<file path="config.mk">
export PLATFORM = ihp-sg13g2
export DESIGN_NAME = sram_req_ctrl
export DESIGN_NICKNAME = d
export VERILOG_FILES = /design/src/rtl/sram_req_ctrl.sv
export SDC_FILE = /design/constraint.sdc
export NUM_CORES = 1
export LEC_CHECK = 0
export ABC_AREA = 1
export BUFFER_PORTS_ARGS = -buffer_cell sg13g2_buf_2
export CORE_MARGIN = 17
export CORE_UTILIZATION = 40
export CTS_BUF_LIST = sg13g2_buf_8
export DETAILED_ROUTE_END_ITERATION = 8
export PLACE_DENSITY = 0.66
export SYNTH_ARGS = -nofsm -noshare
export SYNTH_HDL_FRONTEND = slang
export SYNTH_SLANG_ARGS = --single-unit
</file>
<file path="constraint.sdc">
create_clock -name clk -period 1.5 [get_ports clk]
set_clock_uncertainty 0.2 [all_clocks]
set_input_delay 0 -clock clk [delete_from_list [all_inputs] [get_ports clk]]
set_output_delay 0 -clock clk [all_outputs]
set_load 0.1 [all_outputs]
</file>
<file path="src/rtl/sram_req_ctrl.sv">
// sram_req_ctrl: in-order request sequencer in front of a single-port SRAM.
// Requests are queued in a small FIFO and issued one at a time on registered
// SRAM pins. Reads are completed on a valid/ready response port, which hides
// the one-cycle SRAM read latency from the master.
//
// Handshakes (both ports): a transfer happens on the rising clock edge where
// valid && ready are both high. valid, once raised, holds its payload stable
// until that edge. ready may change freely. req_ready is derived from the
// registered FIFO count only, so it never depends combinationally on req_valid.
module sram_req_ctrl #(
  parameter int ADDR_W     = 9,
  parameter int DATA_W     = 9,
  parameter int FIFO_DEPTH = 4
) (
  input  logic                          clk,
  input  logic                          rst_n,
  input  logic                          req_valid,
  output logic                          req_ready,
  input  logic                          req_wen,
  input  logic [ADDR_W-1:0]             req_addr,
  input  logic [DATA_W-1:0]             req_wdata,
  output logic                          rsp_valid,
  input  logic                          rsp_ready,
  output logic [DATA_W-1:0]             rsp_rdata,
  output logic [ADDR_W-1:0]             sram_addr,
  output logic                          sram_wen,
  output logic [DATA_W-1:0]             sram_wdata,
  input  logic [DATA_W-1:0]             sram_rdata,
  output logic [$clog2(FIFO_DEPTH):0]   fifo_count,
  output logic [2:0]                    dbg_state
);

  localparam int PTR_W = $clog2(FIFO_DEPTH);
  localparam int CNT_W = PTR_W + 1;
  localparam int ENT_W = 1 + ADDR_W + DATA_W;

  typedef enum logic [2:0] {
    S_IDLE    = 3'd0,
    S_WR      = 3'd1,
    S_RD      = 3'd2,
    S_RD_WAIT = 3'd3,
    S_RSP     = 3'd4
  } state_t;

  // FIFO storage: entry = {wen, addr, wdata}
  logic [ENT_W-1:0]  r_mem [FIFO_DEPTH];
  logic [PTR_W-1:0]  r_wr_ptr;
  logic [PTR_W-1:0]  r_rd_ptr;
  logic [CNT_W-1:0]  r_count;

  state_t            r_state;
  logic [ADDR_W-1:0] r_sram_addr;
  logic              r_sram_wen;
  logic [DATA_W-1:0] r_sram_wdata;
  logic              r_rsp_valid;
  logic [DATA_W-1:0] r_rsp_rdata;

  logic              w_full;
  logic              w_empty;
  logic              w_push;
  logic              w_pop;
  logic [ENT_W-1:0]  w_head;
  logic              w_head_wen;
  logic [ADDR_W-1:0] w_head_addr;
  logic [DATA_W-1:0] w_head_wdata;

  state_t            w_state_nxt;
  logic [ADDR_W-1:0] w_sram_addr_nxt;
  logic              w_sram_wen_nxt;
  logic [DATA_W-1:0] w_sram_wdata_nxt;
  logic              w_rsp_valid_nxt;
  logic [DATA_W-1:0] w_rsp_rdata_nxt;

  assign w_full       = (r_count == CNT_W'(FIFO_DEPTH));
  assign w_empty      = (r_count == '0);
  assign w_push       = req_valid && !w_full;
  assign w_head       = r_mem[r_rd_ptr];
  assign w_head_wen   = w_head[ENT_W-1];
  assign w_head_addr  = w_head[ADDR_W+DATA_W-1:DATA_W];
  assign w_head_wdata = w_head[DATA_W-1:0];

  assign req_ready  = !w_full;
  assign fifo_count = r_count;
  assign rsp_valid  = r_rsp_valid;
  assign rsp_rdata  = r_rsp_rdata;
  assign sram_addr  = r_sram_addr;
  assign sram_wen   = r_sram_wen;
  assign sram_wdata = r_sram_wdata;
  assign dbg_state  = r_state;

  // FIFO payload write; storage needs no reset since count guards it
  always_ff @(posedge clk) begin
    if (w_push) r_mem[r_wr_ptr] <= {req_wen, req_addr, req_wdata};
  end

  // FIFO pointers and occupancy; pointers wrap naturally at power-of-2 depth
  always_ff @(posedge clk or negedge rst_n) begin
    if (!rst_n) begin
      r_wr_ptr <= '0;
      r_rd_ptr <= '0;
      r_count  <= '0;
    end else begin
      if (w_push) r_wr_ptr <= r_wr_ptr + PTR_W'(1);
      if (w_pop)  r_rd_ptr <= r_rd_ptr + PTR_W'(1);
      case ({w_push, w_pop})
        2'b10:   r_count <= r_count + CNT_W'(1);
        2'b01:   r_count <= r_count - CNT_W'(1);
        default: r_count <= r_count;
      endcase
    end
  end

  // Next-state, pop decision and next values of the registered pins
  always_comb begin
    w_state_nxt      = r_state;
    w_pop            = 1'b0;
    w_sram_addr_nxt  = r_sram_addr;
    w_sram_wen_nxt   = 1'b0;
    w_sram_wdata_nxt = r_sram_wdata;
    w_rsp_valid_nxt  = r_rsp_valid;
    w_rsp_rdata_nxt  = r_rsp_rdata;
    case (r_state)
      S_IDLE, S_WR: begin
        if (!w_empty) begin
          w_pop            = 1'b1;
          w_sram_addr_nxt  = w_head_addr;
          w_sram_wen_nxt   = w_head_wen;
          w_sram_wdata_nxt = w_head_wdata;
          w_state_nxt      = w_head_wen ? S_WR : S_RD;
        end else begin
          w_state_nxt = S_IDLE;
        end
      end
      S_RD: begin
        // SRAM samples the address at this edge; data arrives next cycle
        w_state_nxt = S_RD_WAIT;
      end
      S_RD_WAIT: begin
        w_rsp_rdata_nxt = sram_rdata;
        w_rsp_valid_nxt = 1'b1;
        w_state_nxt     = S_RSP;
      end
      S_RSP: begin
        if (rsp_ready) begin
          w_rsp_valid_nxt = 1'b0;
          w_state_nxt     = S_IDLE;
        end
      end
      default: begin
        w_state_nxt = S_IDLE;
      end
    endcase
  end

  // State register plus registered SRAM pins and response port
  always_ff @(posedge clk or negedge rst_n) begin
    if (!rst_n) begin
      r_state      <= S_IDLE;
      r_sram_addr  <= '0;
      r_sram_wen   <= 1'b0;
      r_sram_wdata <= '0;
      r_rsp_valid  <= 1'b0;
      r_rsp_rdata  <= '0;
    end else begin
      r_state      <= w_state_nxt;
      r_sram_addr  <= w_sram_addr_nxt;
      r_sram_wen   <= w_sram_wen_nxt;
      r_sram_wdata <= w_sram_wdata_nxt;
      r_rsp_valid  <= w_rsp_valid_nxt;
      r_rsp_rdata  <= w_rsp_rdata_nxt;
    end
  end

endmodule
</file>
# [After elaboration in Yosys (flattened, before gate mapping)]
# Memories as Yosys holds them, arrays and structs flattened.
# Cells that the tools add are included.
[word_totals] mem_count=1 in_bits=32 output_inout_bits=36 regBits=39 mem_bits_rw=76
[classes] eq_ne=8 mux=13 n_bitwise=1 n_reduce_logical=9 add_sub_neg=4
[mem_list] name="r_mem" depth=4 width=19 rd=1 rd_ports_with_merged_regs=0 wr=1 line="46" source="logic [ENT_W-1:0] r_mem [FIFO_DEPTH];"
[ops] operator="3-bit case mux with 4 select lines" count=1
[ops] operator="1-bit 2-to-1 mux" count=7
[ops] operator="3-bit by 2-bit == test with 1-bit output, second input constant" count=2
[ops] operator="3-bit == test, second input constant" count=2
[ops] operator="3-bit zero test" count=2
[ops] operator="3-bit case mux with 2 select lines" count=1
[ops] operator="2-bit by 1-bit adder with 2-bit output, second input constant" count=2
[ops] operator="2-bit 2-to-1 mux" count=2
[ops] operator="2-bit AND reduction" count=2
[ops] operator="2-bit nonzero test" count=2
[ops] operator="3-bit by 1-bit adder with 3-bit output, second input constant" count=1
[ops] operator="3-bit by 1-bit == test with 1-bit output, second input constant" count=1
[ops] operator="3-bit 2-to-1 mux" count=1
[ops] operator="3-bit by 1-bit subtractor with 3-bit output, second input constant" count=1
[ops] operator="2-bit by 1-bit == test with 1-bit output, second input constant" count=1
[ops] operator="2-bit == test, second input constant" count=1
[ops] operator="2-bit != test, second input constant" count=1
[ops] operator="1-bit case mux with 2 select lines" count=1
[ops] operator="2-bit OR reduction" count=1
[ops] operator="1-bit logical AND" count=1
[ops] operator="1-bit zero test" count=1
[ops] operator="1-bit inverter" count=1

# [Longest topological paths before layout]
# Gate-level depths: netlist of the first run.
[depth] word_depth=5 depth_mapped=8 mapped_depth_nobuf=6

# [Worst setup path after synthesis of the first run]
# OpenSTA, ideal clock, no wires.
[synth_path] path_type="register to register" from="reg r_count[0] (netlist: fifo_count[0])" to="reg r_count[0] (netlist: fifo_count[0])" arrival_ns=1.364 path_stages_with_launch=7 required_time_ns=1.162 path_slack_ns=-0.202 path_buffers=0 path_cell_list="dfrbpq_1 -> nor2_2 -> nand2_2 -> nand2_1 -> nand2_1 -> nand2_1 -> xor2_1"
[synth_via] elab_chain_cells=5
[synth_rtl] item="start, declared" line="49" source="logic [CNT_W-1:0] r_count;"
[synth_rtl] item="start signal, assigned" line="106" source="2'b10: r_count <= r_count + CNT_W'(1);"
[synth_rtl] item="start signal, assigned" line="107" source="2'b01: r_count <= r_count - CNT_W'(1);"
[synth_rtl] item="start signal, assigned" line="108" source="default: r_count <= r_count;"
[synth_rtl] item="3-bit == test (*)" line="74" source="assign w_full = (r_count == CNT_W'(FIFO_DEPTH));"
[synth_rtl] item="1-bit zero test (*)"
[synth_rtl] item="named net req_ready" line="18" source="output logic req_ready,"
[synth_rtl] item="1-bit logical AND (*)" line="76" source="assign w_push = req_valid && !w_full;"
[synth_rtl] item="2-bit by 1-bit == test with 1-bit output / 2-bit == test (equally long branches)" line="105" source="case ({w_push, w_pop})"
[synth_rtl] item="3-bit case mux with 2 select lines / 2-bit nonzero test (equally long branches)"
# Mark *: on every way through the listed nets, which the timed path passes. The rest lies on a longest branch.
# A chain may end at the register's enable or synchronous reset.

# [Final worst setup path of the first run]
[layout_path] from="reg r_count[0] (netlist: fifo_count[0])" to="mem r_mem[3][1] (netlist name)"
[layout_via] elab_chain_cells=5
[layout_rtl] item="3-bit == test" line="74"
[layout_rtl] item="1-bit zero test" line="76"
[layout_rtl] item="1-bit logical AND" line="76"
[layout_rtl] item="1-bit 2-to-1 mux" line="93" source="if (w_push) r_mem[r_wr_ptr] <= {req_wen, req_addr, req_wdata};"
[layout_rtl] item="1-bit 2-to-1 mux (implied by the code)" line="93"
[layout_rtl] item="end, declared" line="46"
# No other way between the ends.

==> out/metrics.cfg, run 1 <==
[timing]
drv_fanout = 1
relSlewSlack_pct = 89.87
final_max_slew_viol_count = 0
min_period_ns = 1.371
worst_pin_slew_ns = 0.2540
grt_setup_unrepaired = no
setup_viol = 0
hold_viol = 0
tns_ns = 0
fmax_mhz = 729.2
period_share_pct = 91.42

[setup_path]
crit_fanout = 8
path_cells = nor2_2 -> a21oi_2 -> nand3_1 -> buf_2 -> buf_1 -> nand2_1 -> o21ai_1
critPathSlowestCell = dfrbpq_2
slowest_delay_ns = 0.20
crit_required_ns = 1.46
arrival_ns = 1.33
path_class = flip-flop to flip-flop
endpoint_kind = flip-flop
startpoint_type = flip-flop

[final_layout]
nNetsFinal = 832
antennaDiodeCount = 0
nFillCells = 1315
multi_input_area_sq_um = 3039
design_area_sq_um = 12440
syn2layout_area_growth_pct = 28.23
layout-drive-gt1-share_pct = 20.96
regArea_sq_um = 5639

[min_path]
hp-class = input port to flip-flop

[drt]
antenna_left = 0
avgViaCountPerCell = 5.286
routed_wire_length_per_instance_microns = 21.97
drt_iter0_markers = 205
firstDrtPassIters = 4
drt-total-wl_microns = 17820
vias = 4287
drc = 0

[floorplan]
fp.dieW_microns = 189.7
die_y_microns = 189.7
dieArea_sq_um = 35990
io_pins = 68
taps = 0
rows = 40
initial_core_util_pct = 41.37
core-area_sq_um = 23440

[cts]
cts_sinks = 115
cts.path.max_buffers = 3
htreeDepth = 5
numCtsBuffers = 49
root_buffer = buf_8
insertion_delay_ns = 0.30
cts.clk_slew.worst_paths_ns = 0.03
cts_tree = built

[global_routing]
grt_pass1_wl_microns = 28070
grt_max_degree = 17
grt-ovfl-total = 0
grt_pass1_vias = 4363
grt.total_usage_pct = 6.756
antenna_found_initial = 0

[logic_synthesis]
yosys_warnings = 1
ys_seq_area_share_pct = 58.09
synth_seq_cells = 115
syn-cell-area_sq_um = 9698
ys_types = 26
synth_cells = 550
ys.flop_type = dfrbpq_1
synth_area_per_cell_sq_um = 17.63

[power_and_ir_drop]
p_per_area_nw_per_um2 = 1209
p_int_uw = 10030
ir_drop_mv = 25.18
pwr-share-seq_pct = 44.8
comb_power_share_pct = 31.8
p_leak_uw = 0.7719
power_switching_uw = 5004
power_frac_clock_pct = 23.4
sw_frac_of_total_pct = 33.28

[place]
placed_cell_area_sq_um = 10700
port_buffers = 67
dp_hpwl_microns = 12650
place_congestion = 0.4701

[run]
drv_cap = 0

[status]
status = complete, but fails checks
failed_checks = max-fanout violations

cells in the final DEF, fill, tap and decap left out, drive strengths merged:
cell,n
nand2,105
or2,1
and2,1
a21o,1
inv,80
tiehi,76
dfrbpq,115
buf,176
a21oi,23
mux2,9
dlygate4sd3,31
xor2,1
o21ai,154
nor2b,1
nor3,1
xnor2,4
nand3b,2
nand3,7
nor2,23
timing repair:
| item | CTS | global route |
|---|---|---|
| setup endpoints to repair | 0 | 4 |
| setup buffers | 0 | 0 |
| endpoints found under the hold margin | 99 | 0 |
| hold buffers | 31 | 0 |
| gates resized for setup | 0 | 2 |
path summary, 6_finish.rpt:
path / depth (start not counted) / slack (ns) / end / from
setup / recovery: 7 / 0.13 / r_mem[3][1]$_DFFE_PP_ / fifo_count[0]$_DFFE_PN0P_
hold / removal: 3 / 0.03 / dbg_state[2]$_DFFE_PN0P_ / rsp_ready
setup reg to reg: 7 / 0.13 / r_mem[3][1]$_DFFE_PP_ / fifo_count[0]$_DFFE_PN0P_
hold reg to reg: 2 / 0.09 / r_mem[2][2]$_DFFE_PP_ / r_mem[2][2]$_DFFE_PP_
max in group asynchronous: 4 / 0.62 / rsp_rdata[3]$_DFFE_PN0P_ / rst_n
min in group asynchronous: 2 / 0.11 / sram_wen$_DFF_PN0_ / rst_n
power groups by stage:
stage / registers (uW) / clock network, uW / logic [uW]
finish: 6730 / 3520 / 4780
global route: 6840 / 3730 / 5220
CTS: 6740 / 3560 / 4790
detailed placement: 6760 / 0 / 4720
global placement: 6710 / 0 / 4620
floorplan: 8040 / 0 / 2490
cell usage after synthesis (all sizes together) (2+ instances only):
| library cell | n | area (sq um) |
|---|---|---|
| a21oi | 23 | 219.5 |
| buf | 34 | 655.0 |
| dfrbpq | 115 | 5634 |
| inv | 67 | 366.5 |
| mux2 | 9 | 163.3 |
| nand2 | 105 | 874.5 |
| nand3 | 7 | 63.50 |
| nand3b | 2 | 25.40 |
| nor2 | 23 | 170.6 |
| o21ai | 154 | 1397 |
| xnor2 | 4 | 58.06 |
final cells by class:
| class | instances | share of cell area (%) |
|---|---|---|
| Tie cell | 76 | 4.435 |
| Timing Repair Buffer | 158 | 12.97 |
| Clock buffer | 49 | 9.294 |
| Multi-Input combinational cell | 333 | 24.44 |
| Inverter | 67 | 2.947 |
| Sequential cell | 115 | 45.35 |
| Clock inverter | 13 | 0.5690 |
metrics by stage:
step	worst slack (ns)	hold slack (ns)	total power (uW)	util [%]	instances
final	0.1287	0.03372	15030	53.05	811
after detailed placement	0.1349	-0.03446	11470	45.64	718
after global placement	0.1822	-0.04711	11330	45.64	718
after floorplan	0.04866	-0.1180	10530	-	625
after global routing	0.009363	0.01678	15790	53.05	811
after CTS	0.1126	0.01275	15090	53.03	811
cell families (layout without fill, tap and decap cells):
kind of cell    Yosys count  in the layout  share of synthesized area (%)
compound gates          178            178                          16.80
xor+xnor                  5              5                         0.7484
buf+inv                 101            287                          10.53
flops                   115            115                          58.09
mux                       9              9                          1.684
other cells               1             76                        0.07484
simple gates            141            141                          12.07
layer usage:
layer	vias up	track usage (%)	routed length, microns	share of wire [%]
Metal1	2323	-	-	-
Metal2	1902	16.90	9717	55
Metal3	62	10.71	7790	44
Metal4	0	0.09885	312	1.8
Metal5	-	0	0	0
worst max-delay path: cells and delay by family, from the launching register on:
family                 cells  cell delay, ns
buffers and inverters      2            0.33
AND/OR/NAND/NOR            3            0.31
flip-flops                 1            0.20
AO/OA/AOI/OAI              2            0.20
sequential cells by signal (all words and copies together) (netlist names):
register    count
r_rd_ptr        2
r_wr_ptr        2
dbg_state       3
r_mem          76
sram_wen        1
rsp_valid       1
sram_wdata      9
rsp_rdata       9
fifo_count      3
sram_addr       9
(Power assumes the default switching activity.)
==> run 2, diff against run 1 <==
--- a/config.mk
+++ b/config.mk
@@ -11,7 +11,7 @@
 export CORE_UTILIZATION = 40
 export CTS_BUF_LIST = sg13g2_buf_8
 export DETAILED_ROUTE_END_ITERATION = 8
-export PLACE_DENSITY = 0.66
+export PLACE_DENSITY = 0.68
 export SYNTH_ARGS = -nofsm -noshare
 export SYNTH_HDL_FRONTEND = slang
 export SYNTH_SLANG_ARGS = --single-unit
==> constraint.sdc (replaced) <==
create_clock -name clk -period 1.2 [get_ports clk]
set_clock_uncertainty 0.2 [all_clocks]
set_input_delay 0 -clock clk [delete_from_list [all_inputs] [get_ports clk]]
set_output_delay 0 -clock clk [all_outputs]
set_load 0.1 [all_outputs]
==> run 2 against run 1 <==
The run still ends with max-fanout violations unresolved. Flip-flop and latch count is the same. Cell area is 4.6% higher. Clock-buffer cell count stayed put. Final cell count is 2.3% higher. Via count up 4.0%. Largest power group unchanged. Highest routed layer unchanged.
==> out/metrics.cfg, run 2 (synthesis gave the netlist of run 1 again) <==
[power_and_ir_drop]
power_switching_uw = 6426  ; was 5004 uW
power.total_uw = 19460  ; was 15030 uW
p_int_uw = 13040  ; was 10030 uW
pwr-share-seq_pct = 43.3  ; was 44.8%
ir_drop_mv = 12.40  ; was 25.18 mV
comb_power_share_pct = 34.1  ; was 31.8%
p_per_area_nw_per_um2 = 1497  ; was 1209 nW/um^2
sw_frac_of_total_pct = 33.02  ; was 33.28%
power_frac_clock_pct = 22.6  ; was 23.4%
p_leak_uw = 0.7622  ; was 0.7719 uW

[setup_path]
arrival_ns = 1.12  ; was 1.33 ns
crit_fanout = 8  ; unchanged
startpoint_type = flip-flop  ; unchanged
path_class = flip-flop to flip-flop  ; unchanged
crit_required_ns = 1.15  ; was 1.46 ns
endpoint_kind = flip-flop  ; unchanged

[floorplan]
taps = 0  ; unchanged
io_pins = 68  ; unchanged
fp.dieW_microns = 189.7  ; unchanged
die_y_microns = 189.7  ; unchanged
dieArea_sq_um = 35990  ; unchanged
initial_core_util_pct = 41.37  ; unchanged
core-area_sq_um = 23440  ; unchanged
rows = 40  ; unchanged

[final_layout]
final_common_cell = o21ai_1  ; unchanged
largest_register_ff_count = 76  ; unchanged
largest_register = r_mem  ; unchanged
layout-drive-gt1-share_pct = 26.63  ; was 20.96%
antennaDiodeCount = 0  ; unchanged
nNetsFinal = 851  ; was 832
syn2layout_area_growth_pct = 34.07  ; was 28.23%
final_cell_mix = o21ai_1 (154), dfrbpq_1 (109), buf_2 (90)  ; was o21ai_1 (154), dfrbpq_1 (112), inv_1 (79)
post-route-util_pct = 55.46  ; was 53.05%

[global_routing]
grt-ovfl-total = 0  ; unchanged
antenna_found_initial = 0  ; unchanged
grt.total_usage_pct = 6.688  ; was 6.756%
grt_max_degree = 17  ; unchanged
grt_pass1_wl_microns = 28120  ; was 28070 microns
grt_pass1_vias = 4443  ; was 4363

[drt]
antenna_left = 0  ; unchanged
firstDrtPassIters = 4  ; unchanged
drt-total-wl_microns = 18220  ; was 17820 microns
drt_iter0_markers = 211  ; was 205
vias = 4460  ; was 4287
avgViaCountPerCell = 5.373  ; was 5.286
drc = 0  ; unchanged
routed_wire_length_per_instance_microns = 21.95  ; was 21.97 microns

[cts]
cts.path.max_buffers = 3  ; unchanged
cts_tree = built  ; unchanged
htreeDepth = 5  ; unchanged
root_buffer = buf_8  ; unchanged
insertion_delay_ns = 0.30  ; about the same
cts.clk_slew.worst_paths_ns = 0.02  ; was 0.03 ns
cts_sinks = 115  ; unchanged
numCtsBuffers = 49  ; unchanged

[timing]
final_max_slew_viol_count = 0  ; unchanged
min_period_ns = 1.162  ; was 1.371 ns
fin_ws_ns = 0.03832  ; was 0.1287 ns
fmax_mhz = 860.8  ; was 729.2 MHz
drv_fanout = 1  ; unchanged
worst_pin_slew_ns = 0.2762  ; was 0.2540 ns
holdWs_ns = 0.03396  ; was 0.03372 ns
setup_viol = 0  ; unchanged
relSlewSlack_pct = 88.99  ; was 89.87%
grt_setup_unrepaired = yes  ; was no
hold_viol = 0  ; unchanged
period_share_pct = 96.81  ; was 91.42%

[status]
status = complete, but fails checks  ; unchanged
failed_checks = max-fanout violations  ; unchanged

[place]
pre_cts_slack_ns = -0.04801  ; was 0.1349 ns
port_buffers = 67  ; unchanged
place_congestion = 0.4679  ; was 0.4701
dp_hpwl_microns = 12780  ; was 12650 microns

[min_path]
hp-class = input port to flip-flop  ; unchanged

[run]
drv_cap = 0  ; unchanged

[run 2: changes by cell type in the layout (fill, tap and decap cells not counted), sizes merged]
| cell | delta |
|---|---|
| buf | +19 |
[run 2: worst paths after layout]
kind | end | cells after the start | startpoint | slack, ns
max in group asynchronous | sram_addr[6]$_DFFE_PN0P_ | 3 | rst_n | 0.33
worst min-delay path | dbg_state[2]$_DFFE_PN0P_ | 3 | rsp_ready | 0.03
worst max-delay path | r_mem[1][3]$_DFFE_PP_ | 6 | fifo_count[0]$_DFFE_PN0P_ | 0.04
worst min register to register | r_mem[2][14]$_DFFE_PP_ | 2 | r_mem[2][14]$_DFFE_PP_ | 0.09
worst max register to register | r_mem[1][3]$_DFFE_PP_ | 6 | fifo_count[0]$_DFFE_PN0P_ | 0.04
min in group asynchronous | rsp_rdata[4]$_DFFE_PN0P_ | 2 | rst_n | 0.12
[run 2: final cells by class]
class | instances | area [sq um]
Fill cell | 1228 | 10440
Sequential cell | 115 | 5645
Multi-Input combinational cell | 333 | 3083
Timing Repair Buffer | 177 | 2130
Clock buffer | 49 | 1156
Tie cell | 76 | 551.6
Inverter | 67 | 366.5
Clock inverter | 13 | 70.76
[run 2: metrics by stage]
stage | std cells | setup TNS [ns] | instance area, sq um
global route | 830 | -0.3727 | 13000
finish | 830 | 0 | 13000
global placement | 727 | 0 | 11010
detailed placement | 727 | -0.2693 | 11010
floorplan | 625 | -9.200 | 10310
CTS | 820 | -0.005558 | 12760
[run 2: per-layer routing]
layer | GRT usage [%] | vias up | wire length [microns]
Metal3 | 10.71 | 84 | 7979
Metal1 | - | 2360 | -
Metal2 | 16.56 | 2016 | 9706
Metal4 | 0.1483 | 0 | 531
Metal5 | 0 | - | 0
[run 2: critical path: stages (launching register included)]
cell	delay, ns
dfrbpq_2	0.18
nor2_2	0.04
a21oi_2	0.11
nand3_1	0.12
buf_4	0.14
buf_2	0.12
o21ai_1	0.11
[run 2: what timing repair did]
action | 4_1_cts | 5_1_grt
resized for setup | 10 | 27
setup endpoints to repair | 22 | 83
pin swaps | 5 | 13
setup buffers | 2 | 9
hold endpoints to repair | 110 | 19
hold buffers | 29 | 2
[run 2: power groups by stage]
stage                     Clock [uW]  Combinational (uW)  Sequential [uW]
final                           4410                6630             8420
after global routing            4640                7190             8550
after CTS                       4440                6440             8420
after detailed placement           0                6290             8450
after global placement             0                6130             8390
after floorplan                    0                3180            10100
==> run 3, diff against run 2 <==
--- a/config.mk
+++ b/config.mk
@@ -6,12 +6,12 @@
 export NUM_CORES = 1
 export LEC_CHECK = 0
 export ABC_AREA = 1
-export BUFFER_PORTS_ARGS = -buffer_cell sg13g2_buf_2
 export CORE_MARGIN = 17
 export CORE_UTILIZATION = 40
 export CTS_BUF_LIST = sg13g2_buf_8
 export DETAILED_ROUTE_END_ITERATION = 8
-export PLACE_DENSITY = 0.68
+export DONT_BUFFER_PORTS = 1
+export PLACE_DENSITY = 0.65
 export SYNTH_ARGS = -nofsm -noshare
 export SYNTH_HDL_FRONTEND = slang
 export SYNTH_SLANG_ARGS = --single-unit
==> run 3 against run 2 <==
The run ends with max-fanout violations, negative setup slack unresolved. Sequential power about the same. Worst setup slack got worse by 0.044 ns. Cell area about the same. Utilization about the same. Total power increased by 0.44%. Clock-buffer cell count unchanged. Largest cell class unchanged. Largest power group unchanged.
==> out/metrics.cfg, run 3 (synthesis gave the netlist of run 1 again) <==
[global_routing]
grt_pass1_vias = 4408  ; was 4443
antenna_found_initial = 0  ; unchanged
grt_max_degree = 40  ; was 17
grt.total_usage_pct = 6.631  ; was 6.688%
grt_pass1_wl_microns = 27910  ; was 28120 microns
grt-ovfl-total = 0  ; unchanged

[floorplan]
io_pins = 68  ; unchanged
die_y_microns = 189.7  ; unchanged
fp.dieW_microns = 189.7  ; unchanged
core-area_sq_um = 23440  ; unchanged
rows = 40  ; unchanged
initial_core_util_pct = 41.37  ; unchanged
dieArea_sq_um = 35990  ; unchanged
taps = 0  ; unchanged

[power_and_ir_drop]
power_frac_clock_pct = 22.5  ; was 22.6%
p_int_uw = 13160  ; was 13040 uW
power.total_uw = 19550  ; was 19460 uW
comb_power_share_pct = 34.3  ; was 34.1%
power_switching_uw = 6390  ; was 6426 uW
ir_drop_mv = 22.78  ; was 12.40 mV
pwr-share-seq_pct = 43.2  ; was 43.3%
p_per_area_nw_per_um2 = 1502  ; was 1497 nW/um^2
p_leak_uw = 0.7575  ; was 0.7622 uW
sw_frac_of_total_pct = 32.69  ; was 33.02%

[setup_path]
crit_fanout = 5  ; was 8
endpoint_kind = flip-flop  ; unchanged
startpoint_type = flip-flop  ; unchanged
cp_top_family = buffers and inverters  ; unchanged
arrival_ns = 1.17  ; was 1.12 ns
critPathMostFrequentCell = buf_1
crit_required_ns = 1.17  ; was 1.15 ns
slowest_delay_ns = 0.20  ; was 0.18 ns
worst-path-buf-inv = 3  ; was 2
path_cells = nor2_2 -> a21oi_2 -> nand3_1 -> buf_4 -> buf_1 -> buf_1 -> o21ai_1  ; was nor2_2 -> a21oi_2 -> nand3_1 -> buf_4 -> buf_2 -> o21ai_1
path_class = flip-flop to flip-flop  ; unchanged
critPathSlowestCell = dfrbpq_2  ; unchanged

[place]
port_buffers = 0  ; was 67
place_congestion = 0.4658  ; was 0.4679
dp_hpwl_microns = 12270  ; was 12780 microns
placed_cells = 686  ; was 727

[cts]
cts_sinks = 115  ; unchanged
insertion_delay_ns = 0.30  ; about the same
cts.path.max_buffers = 3  ; unchanged
numCtsBuffers = 49  ; unchanged
htreeDepth = 5  ; unchanged
cts.clk_slew.worst_paths_ns = 0.02  ; about the same
cts_tree = built  ; unchanged
root_buffer = buf_8  ; unchanged

[status]
status = complete, but fails checks  ; unchanged
failed_checks = max-fanout violations, negative setup slack  ; was max-fanout violations

[drt]
drc = 0  ; unchanged
drt-total-wl_microns = 17810  ; was 18220 microns
drt_iter0_markers = 151  ; was 211
vias = 4255  ; was 4460
routed_wire_length_per_instance_microns = 22.10  ; was 21.95 microns
antenna_left = 0  ; unchanged
avgViaCountPerCell = 5.279  ; was 5.373
firstDrtPassIters = 4  ; unchanged

[final_layout]
largest_register_ff_count = 76  ; unchanged
nFillCells = 1254  ; was 1228
syn2layout_area_growth_pct = 34.18  ; was 34.07%
instances_no_fill = 806  ; was 830
final_common_cell = o21ai_1  ; unchanged
final_cell_mix = o21ai_1 (154), dfrbpq_1 (108), inv_1 (78)  ; was o21ai_1 (154), dfrbpq_1 (109), buf_2 (90)
antennaDiodeCount = 0  ; unchanged
layout-drive-gt1-share_pct = 19.73  ; was 26.63%
largest_register = r_mem  ; unchanged
nNetsFinal = 827  ; was 851

[timing]
final_max_slew_viol_count = 0  ; unchanged
holdWs_ns = 0.01844  ; was 0.03396 ns
fin_ws_ns = -0.005443  ; was 0.03832 ns
grt_setup_unrepaired = yes  ; unchanged
period_share_pct = 100.5  ; was 96.81%
setup_viol = 2  ; was 0
drv_fanout = 2  ; was 1
relSlewSlack_pct = 82.10  ; was 88.99%
fmax_mhz = 829.6  ; was 860.8 MHz
worst_pin_slew_ns = 0.4489  ; was 0.2762 ns
min_period_ns = 1.205  ; was 1.162 ns
hold_viol = 0  ; unchanged

[run]
drv_cap = 0  ; unchanged

[min_path]
hp-class = input port to flip-flop  ; unchanged

run 3: cell types whose count changed in the layout (fill, tap and decap cells not counted), moves of 3 or more:
| cell | change |
|---|---|
| buf_8 | +6 |
| buf_16 | +3 |
| buf_4 | +5 |
| buf_2 | -77 |
| dlygate4sd3_1 | +8 |
| buf_1 | +31 |
run 3: what timing repair did:
action / CTS / global route
resized for setup: 2 / 46
hold buffers: 36 / 4
endpoints found under the hold margin: 131 / 116
pin swaps: 2 / 18
setup buffers: 4 / 15
endpoints found under the setup margin: 6 / 83
run 3: metrics by stage:
step	cell area, sq um	TNS, ns	setup slack, ns	utilization, %
final	13010	-0.005453	-0.005443	55.51
after global routing	13010	-1.158	-0.09256	55.51
after CTS	12480	-0.001427	-0.001427	53.22
after detailed placement	10620	-0.02167	-0.01054	45.32
after global placement	10620	0	0.02928	45.32
after floorplan	10310	-9.200	-0.2511	-
run 3: path summary, 6_finish.rpt:
kind	startpoint	endpoint	slack [ns]	depth (start not counted)
max in group asynchronous	rst_n	sram_wdata[2]$_DFFE_PN0P_	0.60	2
min in group asynchronous	rst_n	rsp_rdata[8]$_DFFE_PN0P_	0.16	2
setup / recovery	fifo_count[0]$_DFFE_PN0P_	r_mem[2][4]$_DFFE_PP_	-0.005	7
setup reg to reg	fifo_count[0]$_DFFE_PN0P_	r_mem[2][4]$_DFFE_PP_	-0.005	7
hold / removal	sram_rdata[6]	rsp_rdata[6]$_DFFE_PN0P_	0.02	2
hold reg to reg	r_mem[2][16]$_DFFE_PP_	r_mem[2][16]$_DFFE_PP_	0.09	2
run 3: area by class of cell:
class | count | area [sq um] | share of cell area [%]
tie | 76 | 551.6 | 4.239
sequential | 115 | 5646 | 43.39
multi-input combinational | 333 | 3079 | 23.66
clock inverter | 13 | 70.76 | 0.5438
clock buffer | 49 | 1156 | 8.882
timing repair buffer | 153 | 2137 | 16.42
inverter | 67 | 372.0 | 2.858
run 3: metal layers:
metal   up-vias  global-route usage (%)  wire length, microns
Metal5        -                       0                     0
Metal3       53                   10.85                  7939
Metal4        0                       0                   298
Metal2     1893                   16.26                  9571
Metal1     2309                       -                     -
run 3: worst register-to-register path: stages, from the launching register on:
cell      delay, ns
dfrbpq_2       0.20
nor2_2         0.04
a21oi_2        0.11
nand3_1        0.17
buf_4          0.14
buf_1          0.08
buf_1          0.07
o21ai_1        0.08
run 3: power groups by stage:
stage	clock network (uW)	registers [uW]	logic [uW]
final	4390	8440	6710
after global routing	4640	8590	7290
after CTS	4420	8440	6280
after detailed placement	0	8470	6140
after global placement	0	8410	6040
after floorplan	0	10100	3180
